**config.mk**
```make
export PLATFORM = asap7
export DESIGN_NAME = bitty_ctrl
export DESIGN_NICKNAME = d
export VERILOG_FILES = /design/src/rtl/bitty_ctrl.sv
export SDC_FILE = /design/constraint.sdc
export NUM_CORES = 1
export LEC_CHECK = 0
export BUFFER_PORTS_ARGS = -buffer_cell BUFx4_ASAP7_75t_R
export CORE_UTILIZATION = 55
export CORNER = TC
export CTS_CLUSTER_DIAMETER = 30
export DETAILED_ROUTE_END_ITERATION = 6
export PLACE_DENSITY_LB_ADDON = 0.15
export SLEW_MARGIN = 20
export SYNTH_ARGS = -nofsm -noshare
export SYNTH_HDL_FRONTEND = slang
export SYNTH_SLANG_ARGS = --single-unit
```
**constraint.sdc**
```tcl
# times in ps, capacitances in fF
create_clock -name clk -period 620 [get_ports clk]
set_input_delay 62 -clock clk [delete_from_list [all_inputs] [get_ports clk]]
set_output_delay 62 -clock clk [all_outputs]
set_load 10 [all_outputs]
```
**src/rtl/bitty_ctrl.sv**
```systemverilog
// Bitty CPU control unit: fetches an instruction word, latches it, and walks the
// datapath through LOAD_S/EXEC/WB, MEM or BRANCH with Moore-decoded controls.
module bitty_ctrl (
   input  logic        clk,
   input  logic        rst_n,
   input  logic [15:0] instr,
   input  logic        instr_valid,
   output logic        instr_ready,
   input  logic [2:0]  flags,
   input  logic        mem_ready,
   output logic [3:0]  mux_sel,
   output logic [15:0] imm,
   output logic [2:0]  alu_sel,
   output logic        en_s,
   output logic        en_c,
   output logic [7:0]  en_reg,
   output logic        wb_sel,
   output logic        mem_req,
   output logic        mem_we,
   output logic        pc_inc,
   output logic        pc_load,
   output logic [11:0] pc_target,
   output logic        done,
   output logic [15:0] instr_count
);

   typedef enum logic [2:0] {
      IDLE   = 3'd0,
      FETCH  = 3'd1,
      LOAD_S = 3'd2,
      EXEC   = 3'd3,
      WB     = 3'd4,
      MEM    = 3'd5,
      BRANCH = 3'd6
   } state_t;

   state_t      state_reg;
   state_t      state_next;
   logic [15:0] instr_reg;
   logic [15:0] instr_count_reg;
   logic        wb_en;
   logic        taken;

   logic [1:0] fmt;
   logic [2:0] rx;
   logic [2:0] ry;
   logic [1:0] cond;

   assign fmt  = instr_reg[1:0];
   assign rx   = instr_reg[15:13];
   assign ry   = instr_reg[12:10];
   assign cond = instr_reg[3:2];

   // Field decodes come only from the latched copy so the source may change after accept.
   assign imm         = {8'h00, instr_reg[12:5]};
   assign alu_sel     = instr_reg[4:2];
   assign pc_target   = instr_reg[15:4];
   assign instr_count = instr_count_reg;

   // flags = {eq, gt, lt}
   always_comb begin
      taken = 1'b0;
      case (cond)
         2'b00:   taken = flags[2];
         2'b01:   taken = flags[1];
         2'b10:   taken = flags[0];
         default: taken = 1'b1;
      endcase
   end

   always_ff @(posedge clk) begin
      if (!rst_n) begin
         state_reg       <= IDLE;
         instr_reg       <= '0;
         instr_count_reg <= '0;
      end else begin
         state_reg <= state_next;
         if (state_reg == FETCH && instr_valid)
            instr_reg <= instr;
         if (done)
            instr_count_reg <= instr_count_reg + 16'd1;
      end
   end

   always_comb begin
      state_next  = state_reg;
      instr_ready = 1'b0;
      mux_sel     = 4'd0;
      en_s        = 1'b0;
      en_c        = 1'b0;
      wb_en       = 1'b0;
      wb_sel      = 1'b0;
      mem_req     = 1'b0;
      mem_we      = 1'b0;
      pc_inc      = 1'b0;
      pc_load     = 1'b0;
      done        = 1'b0;
      case (state_reg)
         IDLE: state_next = FETCH;
         FETCH: begin
            instr_ready = 1'b1;
            if (instr_valid) begin
               case (instr[1:0])
                  2'b10:   state_next = MEM;
                  2'b11:   state_next = BRANCH;
                  default: state_next = LOAD_S;
               endcase
            end
         end
         LOAD_S: begin
            mux_sel    = {1'b0, rx};
            en_s       = 1'b1;
            state_next = EXEC;
         end
         EXEC: begin
            mux_sel    = (fmt == 2'b01) ? 4'd8 : {1'b0, ry};
            en_c       = 1'b1;
            state_next = WB;
         end
         WB: begin
            wb_en      = 1'b1;
            wb_sel     = (fmt == 2'b10);
            pc_inc     = 1'b1;
            done       = 1'b1;
            state_next = FETCH;
         end
         MEM: begin
            mux_sel = {1'b0, ry};
            mem_req = 1'b1;
            mem_we  = instr_reg[2];
            // A store retires in the completing MEM cycle; a load still needs WB.
            if (mem_ready) begin
               if (instr_reg[2]) begin
                  pc_inc     = 1'b1;
                  done       = 1'b1;
                  state_next = FETCH;
               end else begin
                  state_next = WB;
               end
            end
         end
         BRANCH: begin
            pc_load    = taken;
            pc_inc     = !taken;
            done       = 1'b1;
            state_next = FETCH;
         end
         default: state_next = IDLE;
      endcase
   end

   generate
      for (genvar gi = 0; gi < 8; gi++) begin : g_en_reg
         assign en_reg[gi] = wb_en && (rx == gi[2:0]);
      end
   endgenerate

endmodule

```
==> results of run 1 <==
worst max path at each step:
stage | start | endpoint | slack [ps] | depth (start not counted)
floorplan | state_reg[2]$_SDFFE_PN0P_ | mux_sel[3] | 338 | 5
global placement | state_reg[2]$_SDFFE_PN0P_ | pc_inc | 254 | 5
detailed placement | state_reg[2]$_SDFFE_PN0P_ | pc_inc | 251 | 5
CTS | state_reg[2]$_SDFFE_PN0P_ | pc_inc | 189 | 5
global route | state_reg[2]$_SDFFE_PN0P_ | pc_inc | 173 | 5
finish | state_reg[2]$_SDFFE_PN0P_ | pc_inc | 185 | 5
worst register-to-register path: stages (launching register included):
cell and delay [ps]:
DFFHQNx1_ASAP7_75t_R 98, INVx6_ASAP7_75t_R 22, OR4x1_ASAP7_75t_R 78, BUFx6f_ASAP7_75t_R 44, BUFx6f_ASAP7_75t_R 27, NAND2x1_ASAP7_75t_R 13
OA211x2_ASAP7_75t_R 28
power by group:
part	leakage, nW	internal [mW]	switching, mW
registers	7.75	0.0711	0.00501
logic	31.2	0.0190	0.0329
clock network	0.682	0.0156	0.0216
cell families after synthesis:
group,share of synthesized area
and+or+nand+nor,0.2376
other,0.001412
xor gates and xnor gates,0.005647
buffers and inverters,0.1948
DFF,0.3294
AOI/OAI and AO/OA,0.2311
cell type report:
type / count / area (µm²)
clock buffers: 8 / 0.6707
fillers: 293 / 16.01
inverters: 46 / 2.158
multi-input cells: 135 / 14.70
flip-flops and latches: 35 / 10.21
well taps: 54 / 1.575
tie cells: 8 / 0.3499
repair buffers: 84 / 8.661
layer usage:
metal	routed length [µm]	share of wire	vias up	global-route usage
M1	-	-	948	-
M2	221	0.37	1134	0.1751
M3	253	0.42	171	0.1422
M4	76	0.13	55	0.03996
M5	45	0.075	0	0.04511
M6	0	0	0	0
M7	0	0	-	0
synthesized netlist by cell type (2+ instances only):
master,instances
AND2x2_ASAP7_75t_R,8
AND3x1_ASAP7_75t_R,12
AND4x1_ASAP7_75t_R,4
AND5x1_ASAP7_75t_R,7
AO21x1_ASAP7_75t_R,8
AO31x2_ASAP7_75t_R,3
AOI21x1_ASAP7_75t_R,4
BUFx12f_ASAP7_75t_R,2
BUFx2_ASAP7_75t_R,38
BUFx3_ASAP7_75t_R,4
BUFx4f_ASAP7_75t_R,2
DFFHQNx1_ASAP7_75t_R,35
INVx1_ASAP7_75t_R,41
INVx2_ASAP7_75t_R,3
NAND2x1_ASAP7_75t_R,17
NOR2x1_ASAP7_75t_R,7
OA211x2_ASAP7_75t_R,22
OA21x2_ASAP7_75t_R,8
OA31x2_ASAP7_75t_R,5
OAI21x1_ASAP7_75t_R,2
OAI22x1_ASAP7_75t_R,3
OR2x2_ASAP7_75t_R,3
OR3x1_ASAP7_75t_R,10
OR4x1_ASAP7_75t_R,7
==> impl_summary.txt, run 1 <==
----------------------------------------------------
[Setup path]
  Cell Chain, Critical Path ... NOR2x2 -> AOI22x1 -> INVx3 -> AND2x2 -> BUFx4
  Startpoint of the lowest-slack register-to-register path ... state_reg[2]$_SDFFE_PN0P_
  Longest individual stage delay on the worst path ... 98 ps
  Worst reg2reg path depth ... 6
  Worst-path maximum fanout ... 16
  CP arrival ... 373 ps
  Category of the worst setup path launch point ... flop
  Delay-heaviest family, CP ... flip-flops
  CP Capture Type ... primary output
  Data required time of the worst path ... 558 ps
  Capturing point of the worst reg2reg path ... instr_reg[9]$_SDFFE_PN0P_
  Register-to-Register Setup Slack ... 300 ps
  Buffering stage count on the worst path with inverters included ... 2
  Category of the most critical setup path ... reg2out
  CP max-delay cell ... DFFHQNx1_ASAP7_75t_R

[STA]
  Unrepaired setup endpoints after global routing ... no
  Period Utilization, post-route ... 0.7011
  Fin worst setup slack ... ~190 ps
  Worst-case clock skew ... between 4 and 5 ps
  Hold Slack ... 45.53 ps
  Relative slew slack ... 0.5623
  Final hold violation count ... 0
  Max Clk Rate ... 2.301 GHz
  Final Max Slew Viols ... 0
  Fin Setup TNS ... 0 ps
  Minimum clock period after layout ... ~430 ps
  Number of failing setup endpoints in the final timing report ... 0
  Actual slew at the worst max-slew pin ... 140.1 ps

[Clock network]
  Clock root buffer master ... BUFx2_ASAP7_75t_R
  Post-CTS Hold Buffers ... 0
  Buffers from clock root to sink, at most ... 2
  Insertion delay of the later-clocked pin in the worst-skew pair ... 51 ps
  Number of buffers created by CTS ... 5
  Setup fix buffers added after clock tree synthesis ... 0
  Number of sinks on the clock net ... 35
  Clock tree from TritonCTS ... built
  H-Tree Level Count ... 2
  Post_cts resized ... 0
  Clock-pin slew on the worst setup and hold paths ... ~32 ps

[Layout]
  Area added between synthesis and finish ... 23.67%
  Final #Nets ... 338
  Final std cells w/o fill ... 370
  Utilization after layout ... 0.7053
  Final Instance Area ... roughly 38 µm²
  Share of post-route cells with drive strength above 1 ... 0.4684
  Top library cells by usage in the layout, fill and taps aside ... 82 x BUFx4_ASAP7_75t_R, 41 x INVx1_ASAP7_75t_R, 35 x DFFHQNx1_ASAP7_75t_R
  Commonest non-fill, non-tap cell in the layout ... BUFx4_ASAP7_75t_R
  Ant. Diodes ... 0

[Detailed routing]
  Aggregate routed wire length ... 597 µm
  Count of nets left with antenna violations after detail routing ... 0
  Number of design rule violations left after detail routing ... 0
  Via density ... 6.238
  First drt pass iteration count ... 4
  Initial drt markers ... 45
  Routed length per placed instance ... approximately 1.6 µm
  Overall via count from detail_route ... roughly 2300

[Status]
  Result of the run ... completed

[Yosys]
  Top cell type by total area after synthesis ... DFFHQNx1_ASAP7_75t_R
  Ranking of synthesized cells by area ... DFFHQNx1_ASAP7_75t_R 33%, BUFx2_ASAP7_75t_R 8.9%, OA211x2_ASAP7_75t_R 8.3%, INVx1_ASAP7_75t_R 5.8%, NAND2x1_ASAP7_75t_R 4.8%
  Share of the synthesized area in the top cell type ... 0.3294
  Proportion of synthesized chip area in sequential cells ... 0.3294
  Synth Cell Area ... between 30 and 40 µm²
  Number of distinct standard cells referenced by the synthesized netlist ... 32
  Synth Flop Type ... DFFHQNx1_ASAP7_75t_R
  Instance count of the mapped netlist ... 263
  Warnings, synthesis ... 1
  Post-synth ARST share ... 0
  Average instance area after synthesis ... 0.1178 µm²
  Register bit count reported by yosys ... 35

[Pwr]
  Total power divided by cell area ... 4313 nW/µm²
  Worst ir drop on vdd ... 1.174 mV
  Total Power Consumption ... 0.1652 mW
  Leakage power total ... 39.68 nW

[Floorplanning]
  Core Box Area ... 54.33 µm²
  Number of rows created at floorplan ... 27
  Io pins ... 91
  Initial Utilization ... 0.5703
  Area of the die ... 90.35 µm²
  Vertical die dimension ... 9.505 µm
  Chip width ... 9.505 µm

[Placement]
  Placed cell area ... 37.65 µm²
  # port buffers ... just over 80
  Placed Cells incl. Taps ... approximately 360
  DPL Wire Length ... 471 µm
  RePlAce Congestion ... 0.5658
  Worst setup slack before clock tree synthesis ... 250.7 ps

[Hold path]
  Tightest Hold Check Type ... in2reg
  Startpoint of the tightest hold check path ... instr[6]
  Capture endpoint of the worst hold path ... instr_reg[6]$_SDFFE_PN0P_
  Number of cells on the worst hold path ... 2

[Global routing]
  Vias in the first global route ... 2196
  Pin count of the biggest net entering global routing ... 36
  Total gr overflow ... 0
  Wire length of the first global-routing pass ... 953 µm
  GRT Total Usage ... 0.08120

[Flow run]
  Maxcap violations ... 0

----------------------------------------------------
No activity file was read; power rests on OpenSTA's default activity.
==> inputs of run 2 (changes only) <==
Settings changed: CORE_UTILIZATION 55 to 46.
Clock period 620 ps to 348 ps, I/O delays scaled along.
==> run 2 against run 1 <==
Effect of this change: cell count up 1.6%; cell area up 0.15%; first-iteration DRC count up 18%; die area grew 15%; setup slack lost 170 ps; routed wire length rose by 3.7%; clock power is 80% higher; total power is 78% higher; critical endpoint unchanged; largest cell class unchanged; highest routed layer unchanged.
==> impl_summary.txt, run 2 (synthesis gave the netlist of run 1 again) <==
----------------------------------------------------
[Status]
  Result of the run ... completed

[Placement]
  # port buffers ... 82 (unchanged)
  RePlAce Congestion ... 0.5313 (-6.1%)
  DPL Wire Length ... 475.4 µm (+0.93%)

[Flow run]
  Maxcap violations ... 0 (unchanged)

[STA]
  Period Utilization, post-route ... 0.9650
  Final Max Slew Viols ... 0 (unchanged)
  Max Clk Rate ... about 3.0 GHz
  Relative slew slack ... 0.6833 (+0.1210)
  Minimum clock period after layout ... 335.8 ps
  Fin Setup TNS ... 0 ps (unchanged)
  Worst-case clock skew ... 4.330 ps (+0.1746 ps)
  Final hold violation count ... 0 (unchanged)
  Unrepaired setup endpoints after global routing ... no
  Actual slew at the worst max-slew pin ... 101.4 ps (-38.72 ps)
  Number of failing setup endpoints in the final timing report ... 0 (unchanged)

[Layout]
  Area added between synthesis and finish ... 23.86%
  Ant. Diodes ... 0 (unchanged)
  Share of post-route cells with drive strength above 1 ... 0.4684 (unchanged)
  FF/Latch Area ... 10.21 µm² (unchanged)
  Area of combinational cells with multiple inputs ... 14.70 µm² (unchanged)
  Top library cells by usage in the layout, fill and taps aside ... 82 x BUFx4_ASAP7_75t_R, 41 x INVx1_ASAP7_75t_R, 35 x DFFHQNx1_ASAP7_75t_R
  Commonest non-fill, non-tap cell in the layout ... BUFx4_ASAP7_75t_R
  Fill cell total of the finished layout ... 382 (+30%)
  Final #Nets ... 338 (unchanged)

[Floorplanning]
  Initial Utilization ... 0.4691 (-0.1012)
  Io pins ... 91 (unchanged)
  Number of rows created at floorplan ... 30 (+11%)
  Chip width ... 10.21 µm (+7.4%)
  Vertical die dimension ... 10.21 µm (+7.4%)
  Area of the die ... 104.2 µm² (+15%)
  Core Box Area ... 66.05 µm² (+22%)

[Setup path]
  Cell Chain, Critical Path ... NOR2x2 -> AOI22x1 -> INVx3 -> AND2x2 -> BUFx4
  CP max-delay cell ... DFFHQNx1_ASAP7_75t_R
  Worst-path maximum fanout ... 16 (unchanged)
  Data required time of the worst path ... 313 ps (-245 ps)
  Category of the worst setup path launch point ... flop
  Category of the most critical setup path ... reg2out
  Longest individual stage delay on the worst path ... 98 ps (about the same)
  CP Capture Type ... primary output
  CP arrival ... 301 ps (-72 ps)
  Buffering stage count on the worst path with inverters included ... 2 (unchanged)
  Delay-heaviest family, CP ... flip-flops

[Detailed routing]
  Aggregate routed wire length ... 619 µm (+3.7%)
  M4 Routed Length ... 73 µm (-3.9%)
  Overall via count from detail_route ... 2312 (+0.17%)
  Via density ... 6.149 (-1.4%)
  Routed length per placed instance ... 1.646 µm (+2.0%)
  M2 wire length ... 243 µm (+10%)
  Number of design rule violations left after detail routing ... 0 (unchanged)
  Initial drt markers ... 53 (+18%)
  First drt pass iteration count ... 3 (-1)
  Count of nets left with antenna violations after detail routing ... 0 (unchanged)
  M3 wire length ... 255 µm (+0.79%)

[Pwr]
  Total Power Consumption ... 0.2942 mW (+78%)
  Worst ir drop on vdd ... 1.861 mV (+59%)
  Leakage power total ... 39.41 nW (-0.68%)
  Total power divided by cell area ... 7666 nW/µm² (+78%)

[Clock network]
  Number of buffers created by CTS ... 5 (unchanged)
  Clock-pin slew on the worst setup and hold paths ... 34 ps (+2 ps)
  Buffers from clock root to sink, at most ... 2 (unchanged)
  Number of sinks on the clock net ... 35 (unchanged)
  Post-CTS Hold Buffers ... 0 (unchanged)
  Clock root buffer master ... BUFx2_ASAP7_75t_R
  Clock tree from TritonCTS ... built
  Insertion delay of the later-clocked pin in the worst-skew pair ... 52 ps (about the same)
  Setup fix buffers added after clock tree synthesis ... 0 (unchanged)
  H-Tree Level Count ... 2 (unchanged)
  Post_cts resized ... 0 (unchanged)

[Global routing]
  Vias in the first global route ... 2226 (+1.4%)
  Pin count of the biggest net entering global routing ... 36 (unchanged)
  Wire length of the first global-routing pass ... 981 µm (+2.9%)
  Total gr overflow ... 0 (unchanged)
  GRT Total Usage ... 0.07412 (-0.007085)

[Hold path]
  Tightest Hold Check Type ... in2reg

----------------------------------------------------
==> run 2: path summary, 6_finish.rpt <==
path	start	end	slack, ps	depth (start not counted)
setup / recovery	state_reg[2]$_SDFFE_PN0P_	pc_inc	12	5
hold / removal	instr[8]	instr_reg[8]$_SDFFE_PN0P_	17	2
setup reg to reg	state_reg[2]$_SDFFE_PN0P_	instr_reg[6]$_SDFFE_PN0P_	70	5
hold reg to reg	instr_count[7]$_SDFFE_PN0P_	instr_count[7]$_SDFFE_PN0P_	56	1
==> run 2: through the flow <==
stage	std cells	area, µm²	hold WS [ps]	util	setup slack (ps)
final	376	38.37	16.79	0.5810	12.19
after floorplan	270	31.29	43.57	-	78.61
after global placement	368	37.70	57.00	0.5709	75.28
after CTS	376	38.37	15.73	0.5810	11.84
after detailed placement	368	37.70	56.67	0.5709	73.95
after global routing	376	38.37	12.85	0.5810	1.701
==> run 2: layer usage <==
layer,global-route usage,part of all wire,up-vias
M6,0,0,0
M3,0.1248,0.41,134
M1,-,-,949
M4,0.03966,0.12,52
M7,0,0,-
M5,0.03628,0.074,0
M2,0.1673,0.39,1177
==> run 2: report_power, final <==
group | internal (mW) | leakage [nW] | switching (mW) | total (mW)
Sequential | 0.127 | 7.75 | 0.00898 | 0.136
Clock | 0.0278 | 0.682 | 0.0391 | 0.0669
Combinational | 0.0333 | 31.0 | 0.0584 | 0.0917
==> run 2: layout make-up <==
type	instances	share of cell area
clock buffer	8	0.01748
sequential	35	0.2660
tap	60	0.04559
inverter	46	0.05623
timing repair buffer	84	0.2226
multi-input combinational	135	0.3830
tie	8	0.009119
==> inputs of run 3 (changes only) <==
Settings changed: CORE_UTILIZATION 46 to 51.
Clock period 348 ps to 370 ps, I/O delays scaled along.
==> run 3 against run 2 <==
Effect of this change: flip-flop and latch count is the same; critical path type unchanged; setup slack gained 21 ps; highest routed layer unchanged; non-clock buffer count is the same; combinational power shrank 5.9%; worst hold slack gained 0.61 ps; count of clock-buffer cells in the layout shrank 1; clock power grew 4.3%; critical endpoint unchanged; routed wire length grew 1.1%; global-route usage grew 0.37 points; clock skew grew 0.26 ps.
==> impl_summary.txt, run 3 (synthesis gave the netlist of run 1 again) <==
----------------------------------------------------
[Layout]
  Share of post-route cells with drive strength above 1 ... 0.4684 (unchanged)
  Final #Nets ... 338 (unchanged)
  Commonest non-fill, non-tap cell in the layout ... BUFx4_ASAP7_75t_R
  Ant. Diodes ... 0 (unchanged)
  Area added between synthesis and finish ... 23.76% (about the same)
  Top library cells by usage in the layout, fill and taps aside ... 82 x BUFx4_ASAP7_75t_R, 41 x INVx1_ASAP7_75t_R, 35 x DFFHQNx1_ASAP7_75t_R

[Detailed routing]
  Initial drt markers ... 84 (+58%)
  Count of nets left with antenna violations after detail routing ... 0 (unchanged)
  First drt pass iteration count ... 4 (+1)
  Routed length per placed instance ... 1.683 µm (+2.2%)
  Aggregate routed wire length ... 626 µm (+1.1%)
  Overall via count from detail_route ... 2367 (+2.4%)
  Number of design rule violations left after detail routing ... 0 (unchanged)
  Via density ... 6.363 (+3.5%)

[STA]
  Number of failing setup endpoints in the final timing report ... 0 (unchanged)
  Final hold violation count ... 0 (unchanged)
  Fin Setup TNS ... 0 ps (unchanged)
  Actual slew at the worst max-slew pin ... 101.0 ps (-0.3931 ps)
  Final Max Slew Viols ... 0 (unchanged)
  Max Clk Rate ... ~3 GHz
  Fin worst setup slack ... 33.19 ps (+21.00 ps)
  Worst-case clock skew ... 4.592 ps (+0.2616 ps)
  Period Utilization, post-route ... 0.9103
  Minimum clock period after layout ... 336.8 ps
  Unrepaired setup endpoints after global routing ... no
  Relative slew slack ... 0.6845 (+0.001228)
  Hold Slack ... 17.40 ps (+0.6061 ps)

[Floorplanning]
  Chip width ... 9.794 µm (-4.0%)
  Io pins ... 91 (unchanged)
  Initial Utilization ... 0.5307 (+0.06163)
  Vertical die dimension ... 9.794 µm (-4.0%)
  Number of rows created at floorplan ... 28 (-6.7%)
  Core Box Area ... 58.38 µm² (-12%)
  Area of the die ... 95.92 µm² (-7.9%)

[Global routing]
  GRT Total Usage ... 0.07785 (+0.003736)
  Total gr overflow ... 0 (unchanged)
  Vias in the first global route ... 2144 (-3.7%)
  Pin count of the biggest net entering global routing ... 36 (unchanged)
  Wire length of the first global-routing pass ... 966 µm (-1.5%)

[Clock network]
  Buffers from clock root to sink, at most ... 2 (unchanged)
  Post_cts resized ... 0 (unchanged)
  Setup fix buffers added after clock tree synthesis ... 0 (unchanged)
  Clock root buffer master ... BUFx2_ASAP7_75t_R
  Number of buffers created by CTS ... 5 (unchanged)
  Post-CTS Hold Buffers ... 0 (unchanged)
  Clock-pin slew on the worst setup and hold paths ... 35 ps (+2 ps)
  Insertion delay of the later-clocked pin in the worst-skew pair ... 53 ps (about the same)
  Number of sinks on the clock net ... 35 (unchanged)
  Clock tree from TritonCTS ... built
  H-Tree Level Count ... 2 (unchanged)

[Setup path]
  Category of the worst setup path launch point ... flop
  Category of the most critical setup path ... reg2out
  CP arrival ... 300 ps (about the same)
  Data required time of the worst path ... 333 ps (+20 ps)
  CP Capture Type ... primary output
  Worst-path maximum fanout ... 16 (unchanged)

[Pwr]
  Leakage power total ... 39.59 nW (+0.45%)
  Worst ir drop on vdd ... 2.017 mV (+8.4%)
  Total power divided by cell area ... 7398 nW/µm² (-3.5%)

[Placement]
  # port buffers ... 82 (unchanged)
  RePlAce Congestion ... 0.5429 (+2.2%)
  Worst setup slack before clock tree synthesis ... 95.25 ps (+21.30 ps)
  DPL Wire Length ... 481.2 µm (+1.2%)

[Hold path]
  Tightest Hold Check Type ... in2reg

[Status]
  Result of the run ... completed

[Flow run]
  Maxcap violations ... 0 (unchanged)

----------------------------------------------------
run 3: worst paths after layout:
kind | start | cells past startpoint | slack, ps | end
max reg2reg | state_reg[2]$_SDFFE_PN0P_ | 5 | 92 | instr_reg[4]$_SDFFE_PN0P_
min reg2reg | instr_count[7]$_SDFFE_PN0P_ | 1 | 56 | instr_count[7]$_SDFFE_PN0P_
max | state_reg[2]$_SDFFE_PN0P_ | 5 | 33 | pc_inc
min | instr[9] | 2 | 17 | instr_reg[9]$_SDFFE_PN0P_
run 3: critical path: stages (launching register included):
cell                  delay, ps
DFFHQNx1_ASAP7_75t_R         99
NOR2x2_ASAP7_75t_R           29
AOI22x1_ASAP7_75t_R          25
INVx3_ASAP7_75t_R            29
AND2x2_ASAP7_75t_R           29
BUFx4_ASAP7_75t_R            35
run 3: metrics by stage:
stage | total power, mW | instance area, µm² | instances | util
after global routing | 0.2905 | 38.35 | 372 | 0.6568
after floorplan | 0.2062 | 31.29 | 270 | -
after global placement | 0.2187 | 37.59 | 364 | 0.6439
after CTS | 0.2850 | 38.35 | 372 | 0.6568
after detailed placement | 0.2190 | 37.59 | 364 | 0.6439
final | 0.2837 | 38.35 | 372 | 0.6568
run 3: power by group:
part,switching (mW),internal [mW],total [mW]
Sequential,0.00855,0.119,0.128
Combinational,0.0550,0.0313,0.0863
Clock,0.0388,0.0310,0.0698
run 3: routing by layer:
metal / wire length [µm] / part of all wire / global-route usage
M2: 256 / 0.41 / 0.1820
M3: 259 / 0.41 / 0.1259
M4: 72 / 0.12 / 0.04022
M5: 38 / 0.061 / 0.03886
M6: 0 / 0 / 0
M7: 0 / 0 / 0
run 3: cell type report:
class	instances	area, µm²
Clock buffer	7	0.6853
Clock inverter	1	0.07290
Fill cell	298	20.03
Inverter	46	2.158
Multi-Input combinational cell	135	14.70
Sequential cell	35	10.21
Tap cell	56	1.633
Tie cell	8	0.3499
Timing Repair Buffer	84	8.544
